**config.mk**
```make
export PLATFORM = asap7
export DESIGN_NAME = fb_arbiter
export DESIGN_NICKNAME = d
export VERILOG_FILES = /design/src/rtl/fb_arb_pkg.sv /design/src/rtl/fb_arb_stats.sv /design/src/rtl/fb_arbiter.sv
export SDC_FILE = /design/constraint.sdc
export NUM_CORES = 1
export LEC_CHECK = 0
export ABC_AREA = 1
export BUFFER_PORTS_ARGS = -buffer_cell BUFx2_ASAP7_75t_R
export CAP_MARGIN = 10
export CORE_UTILIZATION = 41
export CORNER = WC
export CTS_CLUSTER_DIAMETER = 20
export CTS_CLUSTER_SIZE = 25
export DETAILED_ROUTE_END_ITERATION = 16
export PLACE_DENSITY = 0.79
export SYNTH_ARGS = -nofsm -noshare
export SYNTH_HDL_FRONTEND = slang
export SYNTH_SLANG_ARGS = --single-unit
export TNS_END_PERCENT = 30
```
**constraint.sdc**
```tcl
# times in ps, capacitances in fF
create_clock -name clk -period 430 [get_ports clk]
set_clock_uncertainty 20 [all_clocks]
set_input_delay 64.5 -clock clk [delete_from_list [all_inputs] [get_ports clk]]
set_output_delay 64.5 -clock clk [all_outputs]
set_load 2 [all_outputs]
```
**src/rtl/fb_arb_pkg.sv**
```systemverilog
// Shared types and default sizing for the frame-buffer arbiter.
package fb_arb_pkg;

  localparam int FB_AW           = 16;
  localparam int FB_DW           = 18;
  localparam int FB_STARVE_LIMIT = 8;

  typedef enum logic [1:0] {
    IDLE       = 2'd0,
    DISP_BURST = 2'd1,
    BUS_FORCE  = 2'd2
  } arb_state_e;

endpackage

```
**src/rtl/fb_arb_stats.sv**
```systemverilog
// Conflict and forced-grant statistics counters for fb_arbiter (both wrap freely).
module fb_arb_stats (
  input  logic        clk,
  input  logic        rst_n,
  input  logic        inc_conflict,
  input  logic        inc_starve,
  output logic [31:0] stat_conflict,
  output logic [15:0] stat_starve
);

  logic [31:0] conflict_r;
  logic [15:0] starve_r;

  // Event counters
  always_ff @(posedge clk or negedge rst_n) begin
    if (!rst_n) begin
      conflict_r <= 32'd0;
      starve_r   <= 16'd0;
    end else begin
      if (inc_conflict) begin
        conflict_r <= conflict_r + 32'd1;
      end
      if (inc_starve) begin
        starve_r <= starve_r + 16'd1;
      end
    end
  end

  assign stat_conflict = conflict_r;
  assign stat_starve   = starve_r;

endmodule

```
**src/rtl/fb_arbiter.sv**
```systemverilog
// Single-port frame-buffer RAM arbiter: display priority with bounded bus starvation.
// Statistics counters are built only when FB_ARB_STATS_EN is defined.
module fb_arbiter
  import fb_arb_pkg::*;
#(
  parameter int AW           = FB_AW,
  parameter int DW           = FB_DW,
  parameter int STARVE_LIMIT = FB_STARVE_LIMIT
) (
  input  logic          clk,
  input  logic          rst_n,
  input  logic          disp_req,
  input  logic          disp_last,
  input  logic [AW-1:0] disp_addr,
  output logic          disp_gnt,
  output logic          disp_rvalid,
  output logic [DW-1:0] disp_rdata,
  input  logic          bus_req,
  input  logic          bus_we,
  input  logic [AW-1:0] bus_addr,
  input  logic [DW-1:0] bus_wdata,
  output logic          bus_gnt,
  output logic          bus_rvalid,
  output logic [DW-1:0] bus_rdata,
  output logic          ram_ce,
  output logic          ram_we,
  output logic [AW-1:0] ram_addr,
  output logic [DW-1:0] ram_din,
  input  logic [DW-1:0] ram_dout,
  output logic [31:0]   stat_conflict,
  output logic [15:0]   stat_starve
);

  localparam int            SW    = $clog2(STARVE_LIMIT + 1);
  localparam logic [SW-1:0] LIMIT = SW'(STARVE_LIMIT);
  localparam logic [SW-1:0] ONE   = SW'(1);

  arb_state_e    state_r;
  arb_state_e    state_nxt_s;
  logic [SW-1:0] starve_cnt_r;
  logic          starved_s;
  logic          disp_gnt_s;
  logic          bus_gnt_s;
  logic          disp_rvalid_r;
  logic          bus_rvalid_r;
  logic [DW-1:0] disp_hold_r;
  logic [DW-1:0] bus_hold_r;

  assign starved_s = (starve_cnt_r == LIMIT);

  // Grant decision and next state; grants are forced low while reset is held
  always_comb begin
    disp_gnt_s  = 1'b0;
    bus_gnt_s   = 1'b0;
    state_nxt_s = state_r;
    if (!rst_n) begin
      state_nxt_s = IDLE;
    end else begin
      case (state_r)
        IDLE: begin
          if (disp_req && !(bus_req && starved_s)) begin
            disp_gnt_s = 1'b1;
            if (disp_last) begin
              state_nxt_s = IDLE;
            end else begin
              state_nxt_s = DISP_BURST;
            end
          end else if (bus_req) begin
            bus_gnt_s   = 1'b1;
            state_nxt_s = IDLE;
          end else begin
            state_nxt_s = IDLE;
          end
        end
        DISP_BURST: begin
          // The starved cycle itself is a dead cycle: display is held off before the forced bus slot
          if (starved_s) begin
            state_nxt_s = BUS_FORCE;
          end else if (disp_req) begin
            disp_gnt_s = 1'b1;
            if (disp_last) begin
              state_nxt_s = IDLE;
            end else begin
              state_nxt_s = DISP_BURST;
            end
          end else begin
            state_nxt_s = DISP_BURST;
          end
        end
        BUS_FORCE: begin
          // Only reachable from an unfinished burst, so the burst is still open here
          bus_gnt_s   = bus_req;
          state_nxt_s = DISP_BURST;
        end
        default: begin
          state_nxt_s = IDLE;
        end
      endcase
    end
  end

  // State, starvation counter and read-return tracking
  always_ff @(posedge clk or negedge rst_n) begin
    if (!rst_n) begin
      state_r       <= IDLE;
      starve_cnt_r  <= '0;
      disp_rvalid_r <= 1'b0;
      bus_rvalid_r  <= 1'b0;
      disp_hold_r   <= '0;
      bus_hold_r    <= '0;
    end else begin
      state_r <= state_nxt_s;
      if (bus_gnt_s) begin
        starve_cnt_r <= '0;
      end else if (bus_req && !starved_s) begin
        starve_cnt_r <= starve_cnt_r + ONE;
      end
      disp_rvalid_r <= disp_gnt_s;
      bus_rvalid_r  <= bus_gnt_s & ~bus_we;
      if (disp_rvalid_r) begin
        disp_hold_r <= ram_dout;
      end
      if (bus_rvalid_r) begin
        bus_hold_r <= ram_dout;
      end
    end
  end

  assign disp_gnt    = disp_gnt_s;
  assign bus_gnt     = bus_gnt_s;
  assign ram_ce      = disp_gnt_s | bus_gnt_s;
  assign ram_we      = bus_gnt_s & bus_we;
  assign ram_addr    = bus_gnt_s ? bus_addr : disp_addr;
  assign ram_din     = bus_gnt_s ? bus_wdata : '0;
  // RAM output is valid exactly in the rvalid cycle; rdata is held otherwise
  assign disp_rvalid = disp_rvalid_r;
  assign bus_rvalid  = bus_rvalid_r;
  assign disp_rdata  = disp_rvalid_r ? ram_dout : disp_hold_r;
  assign bus_rdata   = bus_rvalid_r ? ram_dout : bus_hold_r;

`ifdef FB_ARB_STATS_EN
  logic force_gnt_s;
  assign force_gnt_s = bus_gnt_s & (state_r == BUS_FORCE);

  fb_arb_stats u_stats (
    .clk           (clk),
    .rst_n         (rst_n),
    .inc_conflict  (disp_req & bus_req),
    .inc_starve    (force_gnt_s),
    .stat_conflict (stat_conflict),
    .stat_starve   (stat_starve)
  );
`else
  assign stat_conflict = 32'd0;
  assign stat_starve   = 16'd0;
`endif

endmodule
```
==> metrics.md, run 1 <==
| Metric | Value |
|---|---|
| Outcome | `finished with violations` |
| Failing checks | `negative setup slack` |
| Slew Limit Fails | `0` |
| Crit. End Element | `primary output` |
| CP max FO | `8` |
| Hold Path Origin | `rst_n` |
| Final #Nets | `611` |
| #FFs+latches synth | `44` |
| Worst path required time | `346 ps` |
| Storage cell area | `around 17 um^2` |
| Yosys cell types | `26` |
| Drt first pass iters | `3` |
| Adder-Cell Fraction of Synth Area | `0` |
| CP Class | `register to primary output` |
| WHS | `roughly 5.2 ps` |
| CTS Sinks | `between 40 and 50` |
| Most frequent cells in the layout | `BUFx2, TIELOx1, DFFASRHQNx1, TIEHIx1, NOR2x1` |
| Crit path time final | `between 500 and 600 ps` |
| Vias in the first global route | `~3400` |
| GR M4 Demand/Resource | `0.0524` |
| Post-route DRC | `0` |
| Core area | `around 100 um^2` |
| Port buffer count | `around 150` |
| Ports | `around 200` |
| N_diodes | `0` |
| Grt M2 use | `0.164` |
| WHS Path Cells | `3` |
| Hold Crit Class | `input port to register` |
| Sequential share of the synthesized area | `0.405` |
| Reg2reg setup slack | `40 ps` |
| Area leader, netlist | `DFFASRHQNx1` |
| Global route total overflow | `0` |
| Leak pwr | `627 nW` |
| First-pass GRT wire length | `about 1.6 mm` |
| Clock tree buffer depth | `2` |
| Worst setup margin | `-106 ps` |
| Main combinational cell family by area after synthesis | `simple AND/OR/NAND/NOR gates` |
| Setup WS pre-CTS | `-7.76 ps` |
| Crit start category | `register` |
| Worst vdd ir | `approximately 2800 uV` |
| Commonest non-fill, non-tap cell in the layout | `BUFx2` |
| Drt initial violations | `around 70` |
| Xor and xnor fraction of the mapped netlist area | `0.00779` |
| Hold EP | `disp_rvalid$_DFF_PN0_` |
| Tcrit/Tclk final | `1.25` |
| Routed Wire Length | `1.02 mm` |
| RSZ-0062 raised after global routing | `yes` |
| CTS tree | `done` |
| Slew headroom | `0.356` |
| TritonCTS Buffers | `5` |
| Clk root buf | `BUFx2` |
| Final setup fails | `slightly below 70` |
| Area taken by multi-input logic gates | `about 19 um^2` |
| Compound-Gate Fraction of Synth Area | `0.117` |
| ANT nets after route | `0` |
| Synth Warn # | `1` |
| Final Wtd Congestion | `0.567` |
| Die area | `145 um^2` |
| RR Endpoint | `starve_cnt_r[3]$_DFFE_PN0P_` |
| Row count | `36` |
| Synth top area cells | `DFFASRHQNx1, NAND2x2, BUFx2, NOR2x1, AO21x1` |
| Largest net degree at the start of global routing | `46` |
| Post-DP HPWL | `814 um` |
| Die Y-Extent | `12.0 um` |
| Cells after Synth | `roughly 300` |
| M3 usage in global routing | `0.164` |
| CP Data Arrival Time | `452 ps` |
| Max_cap viols | `0` |
| R2r startpoint | `starve_cnt_r[0]$_DFFE_PN0P_` |
| H-tree Lvls | `2` |
| Worst Tran Pin Value | `between 200 and 250 ps` |
| PD cells | `around 6000 mW/mm^2` |
| Mapped Area | `about 41 um^2` |
| Vias | `3368` |
| Fill count | `between 500 and 600` |
| All-Layer GR Usage | `0.0838` |
| GRT busiest layer | `M3` |
| Avg Cell Area, Syn | `0.135 um^2` |
| Clock-pin slew on the worst setup and hold paths | `67 ps` |
| CP Launch Point | `starve_cnt_r[0]$_DFFE_PN0P_` |
| Top-area cell type share of the netlist area | `0.405` |
| Simple-gate share of the synthesized area | `0.330` |
| Setup tns final | `-4567 ps` |
| Via density | `around 5.5` |
| Initial Utilization | `0.424` |
| Hold Vio Cnt, Final | `0` |
| R2R cell count | `7` |
| Worst-Skew Late Latency | `roughly 84 ps` |
| Share of cells above drive strength 1 | `0.474` |
| Die width | `~12 um` |
| Wire per inst | `~1.7 um` |
| Fmax | `1860 MHz` |
| Area Overhead vs Synth | `45.5%` |
==> Yosys cell counts (all sizes together) <==
library cell	instances
NAND3	3
NOR2	43
OAI21	5
TIELO	1
AND2	4
NAND2	56
NOR3	2
OA21	1
AO21	36
BUF	61
TIEHI	1
XOR2	1
AND3	20
AOI211	1
AOI21	7
INV	16
DFFASRHQN	44
OR3	1
XNOR2	1
==> worst max-delay path, cell delays in order, from the launching register on <==
cell         delay (ps)
DFFASRHQNx1         122
NAND2x2              35
NOR2x2               26
AOI21x1              31
NOR2x2               34
BUFx6f               42
NAND2x1              23
NAND2x1              16
BUFx2                34
==> timing repair <==
action                     in CTS  in global routing
resized for setup              60                  8
hold endpoints to repair       38                  0
hold buffers                   22                  0
gates cloned                    1                  0
setup endpoints to repair      73                 74
pin swaps                       9                  5
setup buffers                   1                  1
==> per-stage QoR <==
stage / utilization / instance area (um^2) / instances / power, W
floorplan: - / 45.1 / 394 / 0.000249
global placement: 0.572 / 55.5 / 577 / 0.000296
detailed placement: 0.572 / 55.5 / 577 / 0.000299
CTS: 0.612 / 59.5 / 609 / 0.000359
global route: 0.617 / 59.9 / 610 / 0.000371
finish: 0.617 / 59.9 / 610 / 0.000358
==> layer usage <==
layer | routed length (um) | share of wire
M2 | 324 | 0.32
M3 | 478 | 0.47
M4 | 151 | 0.15
M5 | 62 | 0.061
M6 | 0 | 0
M7 | 0 | 0
==> flip-flops by register name, indices dropped and copies added, names as in the netlist <==
register,cells
disp_hold_r,18
starve_cnt_r,4
bus_hold_r,18
state_r,2
bus_rvalid,1
disp_rvalid,1
==> final cells by class <==
| class | count | share of cell area |
|---|---|---|
| repair buffers | 197 | 0.277 |
| multi-input cells | 181 | 0.318 |
| clock inverters | 3 | 0.00462 |
| well taps | 72 | 0.0350 |
| flip-flops and latches | 44 | 0.278 |
| clock buffers | 5 | 0.00608 |
| tie cells | 92 | 0.0672 |
| inverters | 16 | 0.0134 |
==> worst max path at each step <==
stage	to	slack, ps	depth (start not counted)
CTS	ram_addr[11]	-105	9
detailed placement	ram_din[3]	-8	7
global placement	ram_addr[7]	-0.8	9
finish	ram_addr[1]	-106	8
global route	ram_addr[1]	-128	8
floorplan	ram_addr[10]	-31	7
==> power breakdown <==
| part | internal [W] | switching (W) |
|---|---|---|
| Sequential | 0.000114 | 0.0000132 |
| Clock | 0.0000128 | 0.0000328 |
| Combinational | 0.0000899 | 0.0000942 |
| Total | 0.000217 | 0.000140 |
==> cells by family (layout without fill, tap and decap cells) <==
group,Yosys count,after routing
xor+xnor,2,2
buf+inv,77,221
simple gates,129,129
compound gates,50,50
flops,44,44
other cells,2,92
Note: power is estimated with default switching activity, not from simulation.
==> run 2: changes to the inputs <==
--- a/config.mk
+++ b/config.mk
@@ -5,15 +5,15 @@
 export SDC_FILE = /design/constraint.sdc
 export NUM_CORES = 1
 export LEC_CHECK = 0
-export ABC_AREA = 1
 export BUFFER_PORTS_ARGS = -buffer_cell BUFx2_ASAP7_75t_R
 export CAP_MARGIN = 10
-export CORE_UTILIZATION = 41
+export CORE_UTILIZATION = 40
 export CORNER = WC
 export CTS_CLUSTER_DIAMETER = 20
 export CTS_CLUSTER_SIZE = 25
 export DETAILED_ROUTE_END_ITERATION = 16
 export PLACE_DENSITY = 0.79
+export SKIP_LAST_GASP = 1
 export SYNTH_ARGS = -nofsm -noshare
 export SYNTH_HDL_FRONTEND = slang
 export SYNTH_SLANG_ARGS = --single-unit
==> run 2 against run 1 <==
Net effect:
- the flow still finishes with violations (negative setup slack)
- cell area down 11%
- register-to-register slack better by 18 ps
- synthesized cell count down 11%
==> metrics.md, run 2 <==
| Metric | Value |
|---|---|
| Leak pwr | `about 570 nW` |
| Hold Path Origin | `bus_we` |
| Post-layout util | `0.589` |
| Worst-Skew Late Latency | `around 85 ps` |
| M2 wire length | `roughly 280 um` |
| Crit path time final | `524 ps` |
| Via density | `5.63` |
| ANT nets after route | `0` |
| M4 routed WL | `approximately 170 um` |
| Cell Count Post-Placement | `~530` |
| Die Y-Extent | `11.7 um` |
| Fill count | `485` |
| Post-DP HPWL | `approximately 750 um` |
| Slew headroom | `0.338` |
| Vias | `between 3000 and 4000` |
| N_diodes | `0` |
| Post-route DRC | `0` |
| First-pass GRT wire length | `roughly 1.5 mm` |
| Reg2reg setup slack | `a little under 60 ps` |
| WL M3 | `422 um` |
| Clk root buf | `BUFx2` |
| Most common cell in the netlist | `BUFx2` |
| WHS | `5.89 ps` |
| Mapped Area | `37.4 um^2` |
| Synth top area cells | `DFFASRHQNx1, OA21x2, BUFx2, NAND2x1, AO21x1` |
| Area Overhead vs Synth | `42.8%` |
| #FFs+latches synth | `44` |
| TritonCTS Buffers | `5` |
| Final #Nets | `564` |
| Row count | `35` |
| Worst vdd ir | `approximately 2600 uV` |
| WHS Path Cells | `4` |
| CP Data Arrival Time | `between 400 and 500 ps` |
| Top-area cell type share of the netlist area | `0.445` |
| Initial Utilization | `0.412` |
| Wire per inst | `about 1.7 um` |
| Most frequent cells in the layout | `BUFx2, OA21x2, TIELOx1` |
| Routed Wire Length | `about 940 um` |
| H-tree Lvls | `2` |
| RR Endpoint | `starve_cnt_r[3]$_DFFE_PN0P_` |
| Global route total overflow | `0` |
| CTS tree | `done` |
| Final setup fails | `72` |
| Area leader, netlist | `DFFASRHQNx1` |
| Final Wtd Congestion | `0.617` |
| Largest net degree at the start of global routing | `47` |
| CP max FO | `18` |
| R2R cell count | `6` |
| Crit. End Element | `primary output` |
| Ports | `approximately 200` |
| Top sig layer | `M5` |
| All-Layer GR Usage | `0.0829` |
| Share of cells above drive strength 1 | `0.572` |
| Commonest non-fill, non-tap cell in the layout | `BUFx2` |
| Top Registers | `bus_hold_r: 18 flops, disp_hold_r: 18 flops, starve_cnt_r: 4 flops` |
| Hold Vio Cnt, Final | `0` |
| Die width | `11.7 um` |
| Clock tree buffer depth | `2` |
| Setup WS pre-CTS | `approximately 10 ps` |
| Fmax | `1910 MHz` |
| Synth cell count leaders | `BUFx2, OA21x2, DFFASRHQNx1` |
| Asr flop ratio synth | `1.00` |
| Outcome | `finished with violations` |
| Core area | `90.8 um^2` |
| Drt first pass iters | `4` |
| Drt initial violations | `76` |
| R2r startpoint | `starve_cnt_r[1]$_DFFE_PN0P_` |
| Area taken by multi-input logic gates | `15.4 um^2` |
| Worst path required time | `approximately 350 ps` |
| Yosys cell types | `26` |
| Worst Tran Pin Value | `between 200 and 250 ps` |
| Failing checks | `negative setup slack` |
| CP Class | `register to primary output` |
| Cells after Synth | `around 270` |
| Clock-pin slew on the worst setup and hold paths | `roughly 67 ps` |
| Avg Cell Area, Syn | `0.138 um^2` |
| Die area | `136 um^2` |
| Max_cap viols | `0` |
| Hold EP | `bus_rvalid$_DFF_PN0_` |
| Ys flop type | `DFFASRHQNx1` |
| Synth Warn # | `1` |
| Worst setup margin | `-93.9 ps` |
| RSZ-0062 raised after global routing | `yes` |
| Setup tns final | `-4522 ps` |
| PD cells | `slightly above 6000 mW/mm^2` |
| Tcrit/Tclk final | `1.22` |
| Storage cell area | `between 15 and 20 um^2` |
| Hold Crit Class | `input port to register` |
| CTS Sinks | `44` |
| Crit start category | `register` |
| Vias in the first global route | `around 3200` |
| Slew Limit Fails | `0` |
| Non-filler cells, final | `~560` |
| Sequential share of the synthesized area | `0.445` |
| Port buffer count | `around 150` |
-- run 2: cell types whose count changed in the layout (fill, tap and decap cells not counted), moves of 34 or more --
cell,before,now
BUFx3,39,5
BUFx2,145,179
NOR2x1,41,3
NAND2x2,35,1
OA21x2,1,51
-- run 2: what timing repair did --
action                                  4_1_cts  5_1_grt
resized for setup                            13        1
setup buffers                                 1        1
gates cloned                                  2        0
pin swaps                                     1        2
endpoints found under the setup margin       73       74
hold buffers                                 20        0
endpoints found under the hold margin        38        0
-- run 2: worst max-delay path, cell delays in order (launching register included) --
cell and delay, ps:
DFFASRHQNx1 112, AND2x4 40, OA31x2 51, BUFx6f 40, OA21x2 41, AO21x1 34
BUFx2 34
-- run 2: how the worst max path moves through the flow --
| stage | cells after the start | start | to | slack, ps |
|---|---|---|---|---|
| floorplan | 6 | starve_cnt_r[0]$_DFFE_PN0P_ | ram_din[10] | 0.4 |
| global placement | 6 | starve_cnt_r[1]$_DFFE_PN0P_ | ram_addr[10] | 17 |
| detailed placement | 6 | starve_cnt_r[1]$_DFFE_PN0P_ | ram_addr[8] | 10 |
| CTS | 6 | state_r[1]$_DFF_PN0_ | ram_addr[8] | -96 |
| global route | 6 | starve_cnt_r[1]$_DFFE_PN0P_ | ram_ce | -108 |
| finish | 6 | state_r[1]$_DFF_PN0_ | ram_addr[8] | -94 |
-- run 2: routing by layer --
layer / track usage / vias to the layer above
M1: - / 1174
M2: 0.150 / 1594
M3: 0.158 / 292
M4: 0.0656 / 97
M5: 0.0367 / 0
M6: 0 / 0
M7: 0 / -
-- run 2: metrics by stage --
| step | instance area, um^2 | power [W] |
|---|---|---|
| 3_3_place_gp | 50.6 | 0.000278 |
| 5_1_grt | 53.5 | 0.000340 |
| 2_1_floorplan | 41.4 | 0.000237 |
| 6_report | 53.5 | 0.000327 |
| 4_1_cts | 53.4 | 0.000329 |
| 3_5_place_dp | 50.6 | 0.000280 |
-- run 2: cells by family after synthesis --
kind of cell | synth area share
DFF | 0.445
AOI/OAI and AO/OA | 0.212
buffers and inverters | 0.146
and+or+nand+nor | 0.190
xor gates and xnor gates | 0.00428
other | 0.00234
-- run 2: area by class of cell --
type / instances / area share
clock inverter: 3 / 0.00518
clock buffer: 5 / 0.00682
multi-input combinational: 152 / 0.287
timing repair buffer: 188 / 0.269
sequential: 44 / 0.312
tie: 92 / 0.0752
tap: 70 / 0.0382
inverter: 7 / 0.00600
-- run 2: power breakdown --
group | leakage [nW] | internal [W] | switching [W]
combinational | 444 | 0.0000750 | 0.0000729
sequential | 112 | 0.000121 | 0.0000121
clock | 9.31 | 0.0000128 | 0.0000332
==> run 3: changes to the inputs <==
--- a/config.mk
+++ b/config.mk
@@ -13,6 +13,7 @@
 export CTS_CLUSTER_SIZE = 25
 export DETAILED_ROUTE_END_ITERATION = 16
 export PLACE_DENSITY = 0.79
+export RECOVER_POWER = 25
 export SKIP_LAST_GASP = 1
 export SYNTH_ARGS = -nofsm -noshare
 export SYNTH_HDL_FRONTEND = slang
==> run 3 against run 2 <==
Net effect:
- the flow still finishes with violations (negative setup slack)
- via count stayed put
- critical endpoint unchanged
- sequential power about the same
- global-route usage unchanged
- sequential share of layout area about the same
- flip-flop and latch count unchanged
- setup slack stayed put
- die area did not move
- maximum frequency unchanged
- combinational power about the same
- count of clock-buffer cells in the layout stayed put
==> metrics.md, run 3 (same netlist as run 2, synthesis figures left out) <==
| Metric | Value |
|---|---|
| Outcome | `finished with violations` |
| Failing checks | `negative setup slack` |
| Fmax | `around 1900 MHz` |
| Ports | `between 150 and 200` |
| CP Data Arrival Time | `roughly 440 ps` |
| All-Layer GR Usage | `0.0829` |
| Post-route DRC | `0` |
| First-pass GRT wire length | `between 1 and 1.5 mm` |
| Worst path required time | `~350 ps` |
| M4 routed WL | `165 um` |
| N_diodes | `0` |
| Tcrit/Tclk final | `1.22` |
| Cell Area, Placed | `50.6 um^2` |
| Hold Crit Class | `input port to register` |
| Leak pwr | `~570 nW` |
| Port buffer count | `approximately 150` |
| CTS Sinks | `44` |
| R2R cell count | `6` |
| Non-filler cells, final | `561` |
| Hold Vio Cnt, Final | `0` |
| PD cells | `6120 mW/mm^2` |
| Clock tree buffer depth | `2` |
| Clk root buf | `BUFx2` |
| Die Y-Extent | `between 10 and 15 um` |
| Worst-Skew Late Latency | `between 80 and 90 ps` |
| Final setup fails | `72` |
| Largest net degree at the start of global routing | `47` |
| H-tree Lvls | `2` |
| Final Cell Area | `53.5 um^2` |
| Die width | `around 12 um` |
| Vias | `around 3200` |
| Crit start category | `register` |
| RSZ-0062 raised after global routing | `yes` |
| Final #Nets | `roughly 560` |
| Max_cap viols | `0` |
| Clock-pin slew on the worst setup and hold paths | `between 60 and 70 ps` |
| Post-DP HPWL | `746 um` |
| CP max FO | `18` |
| Worst Tran Pin Value | `between 300 and 400 ps` |
| Drt first pass iters | `4` |
| Via density | `about 5.6` |
| Cell Count Post-Placement | `roughly 530` |
| Share of cells above drive strength 1 | `0.572` |
| WHS Path Cells | `4` |
| WL M3 | `422 um` |
| Wire per inst | `between 1.5 and 2 um` |
| Most frequent cells in the layout | `BUFx2, OA21x2, TIELOx1` |
| CP Class | `register to primary output` |
| ANT nets after route | `0` |
| Global route total overflow | `0` |
| Final Wtd Congestion | `approximately 0.62` |
| Vias in the first global route | `between 3000 and 4000` |
| Worst setup margin | `-93.9 ps` |
| Drt initial violations | `76` |
| Die area | `around 140 um^2` |
| Slew headroom | `0.0417` |
| Slew Limit Fails | `0` |
| Crit path time final | `approximately 520 ps` |
| Worst vdd ir | `between 2000 and 3000 uV` |
| Row count | `35` |
| Top sig layer | `M5` |
| Initial Utilization | `0.412` |
| Crit. End Element | `primary output` |
| Commonest non-fill, non-tap cell in the layout | `BUFx2` |
| TritonCTS Buffers | `5` |
| Routed Wire Length | `~940 um` |
| CTS tree | `done` |
| Fill count | `486` |
| Area Overhead vs Synth | `42.8%` |
| Core area | `approximately 91 um^2` |
| Top Registers | `bus_hold_r: 18 flops, disp_hold_r: 18 flops, starve_cnt_r: 4 flops` |
| M2 wire length | `~280 um` |
[run 3: critical path, stage by stage (launching register included)]
cell	delay (ps)
DFFASRHQNx1	112
AND2x4	40
OA31x2	51
BUFx6f	40
OA21x2	41
AO21x1	34
BUFx2	34
[run 3: final timing paths]
path / startpoint / end / slack [ps]
worst min register to register: bus_hold_r[11]$_DFF_PN0_ / bus_hold_r[11]$_DFF_PN0_ / 57
max in group asynchronous: rst_n / disp_hold_r[13]$_DFF_PN0_ / 270
worst max-delay path: state_r[1]$_DFF_PN0_ / ram_addr[8] / -94
min in group asynchronous: rst_n / state_r[0]$_DFF_PN0_ / 41
worst min-delay path: bus_we / bus_rvalid$_DFF_PN0_ / 6
worst max register to register: starve_cnt_r[1]$_DFFE_PN0P_ / starve_cnt_r[3]$_DFFE_PN0P_ / 58
[run 3: stage by stage]
stage / hold slack (ps) / utilization / setup WS, ps / TNS (ps) / power (W)
after floorplan: 16.3 / - / 0.433 / 0 / 0.000237
after global placement: 57.5 / 0.557 / 16.8 / 0 / 0.000278
after detailed placement: 59.7 / 0.557 / 10.3 / 0 / 0.000280
after CTS: 2.04 / 0.588 / -95.8 / -4719 / 0.000329
after global routing: 0.245 / 0.589 / -108 / -5677 / 0.000341
final: 5.89 / 0.589 / -93.9 / -4522 / 0.000327
[run 3: metal layers]
layer,up-vias,track usage
M1,1174,-
M3,292,0.158
M2,1594,0.150
M4,97,0.0656
M7,-,0
M5,0,0.0367
M6,0,0
[run 3: area by class of cell]
class / instances / area (um^2) / share of cell area
timing repair buffer: 188 / 14.4 / 0.269
clock buffer: 5 / 0.365 / 0.00682
multi-input combinational: 152 / 15.4 / 0.287
sequential: 44 / 16.7 / 0.312
tap: 70 / 2.04 / 0.0382
inverter: 7 / 0.321 / 0.00600
tie: 92 / 4.02 / 0.0753
clock inverter: 3 / 0.277 / 0.00518
[run 3: report_power, final]
| part | total, W | internal [W] | switching [W] | leakage, nW |
|---|---|---|---|---|
| clock | 0.0000460 | 0.0000128 | 0.0000332 | 9.31 |
| combinational | 0.000148 | 0.0000750 | 0.0000729 | 444 |
| sequential | 0.000133 | 0.000121 | 0.0000121 | 112 |
| total | 0.000327 | 0.000208 | 0.000118 | 565 |
[run 3: repair_timing]
item,in CTS,in global routing
setup buffers,1,1
hold buffers,20,0
resized for setup,13,1
gates cloned,2,0
pin swaps,1,2
endpoints found under the setup margin,73,74
endpoints found under the hold margin,38,0
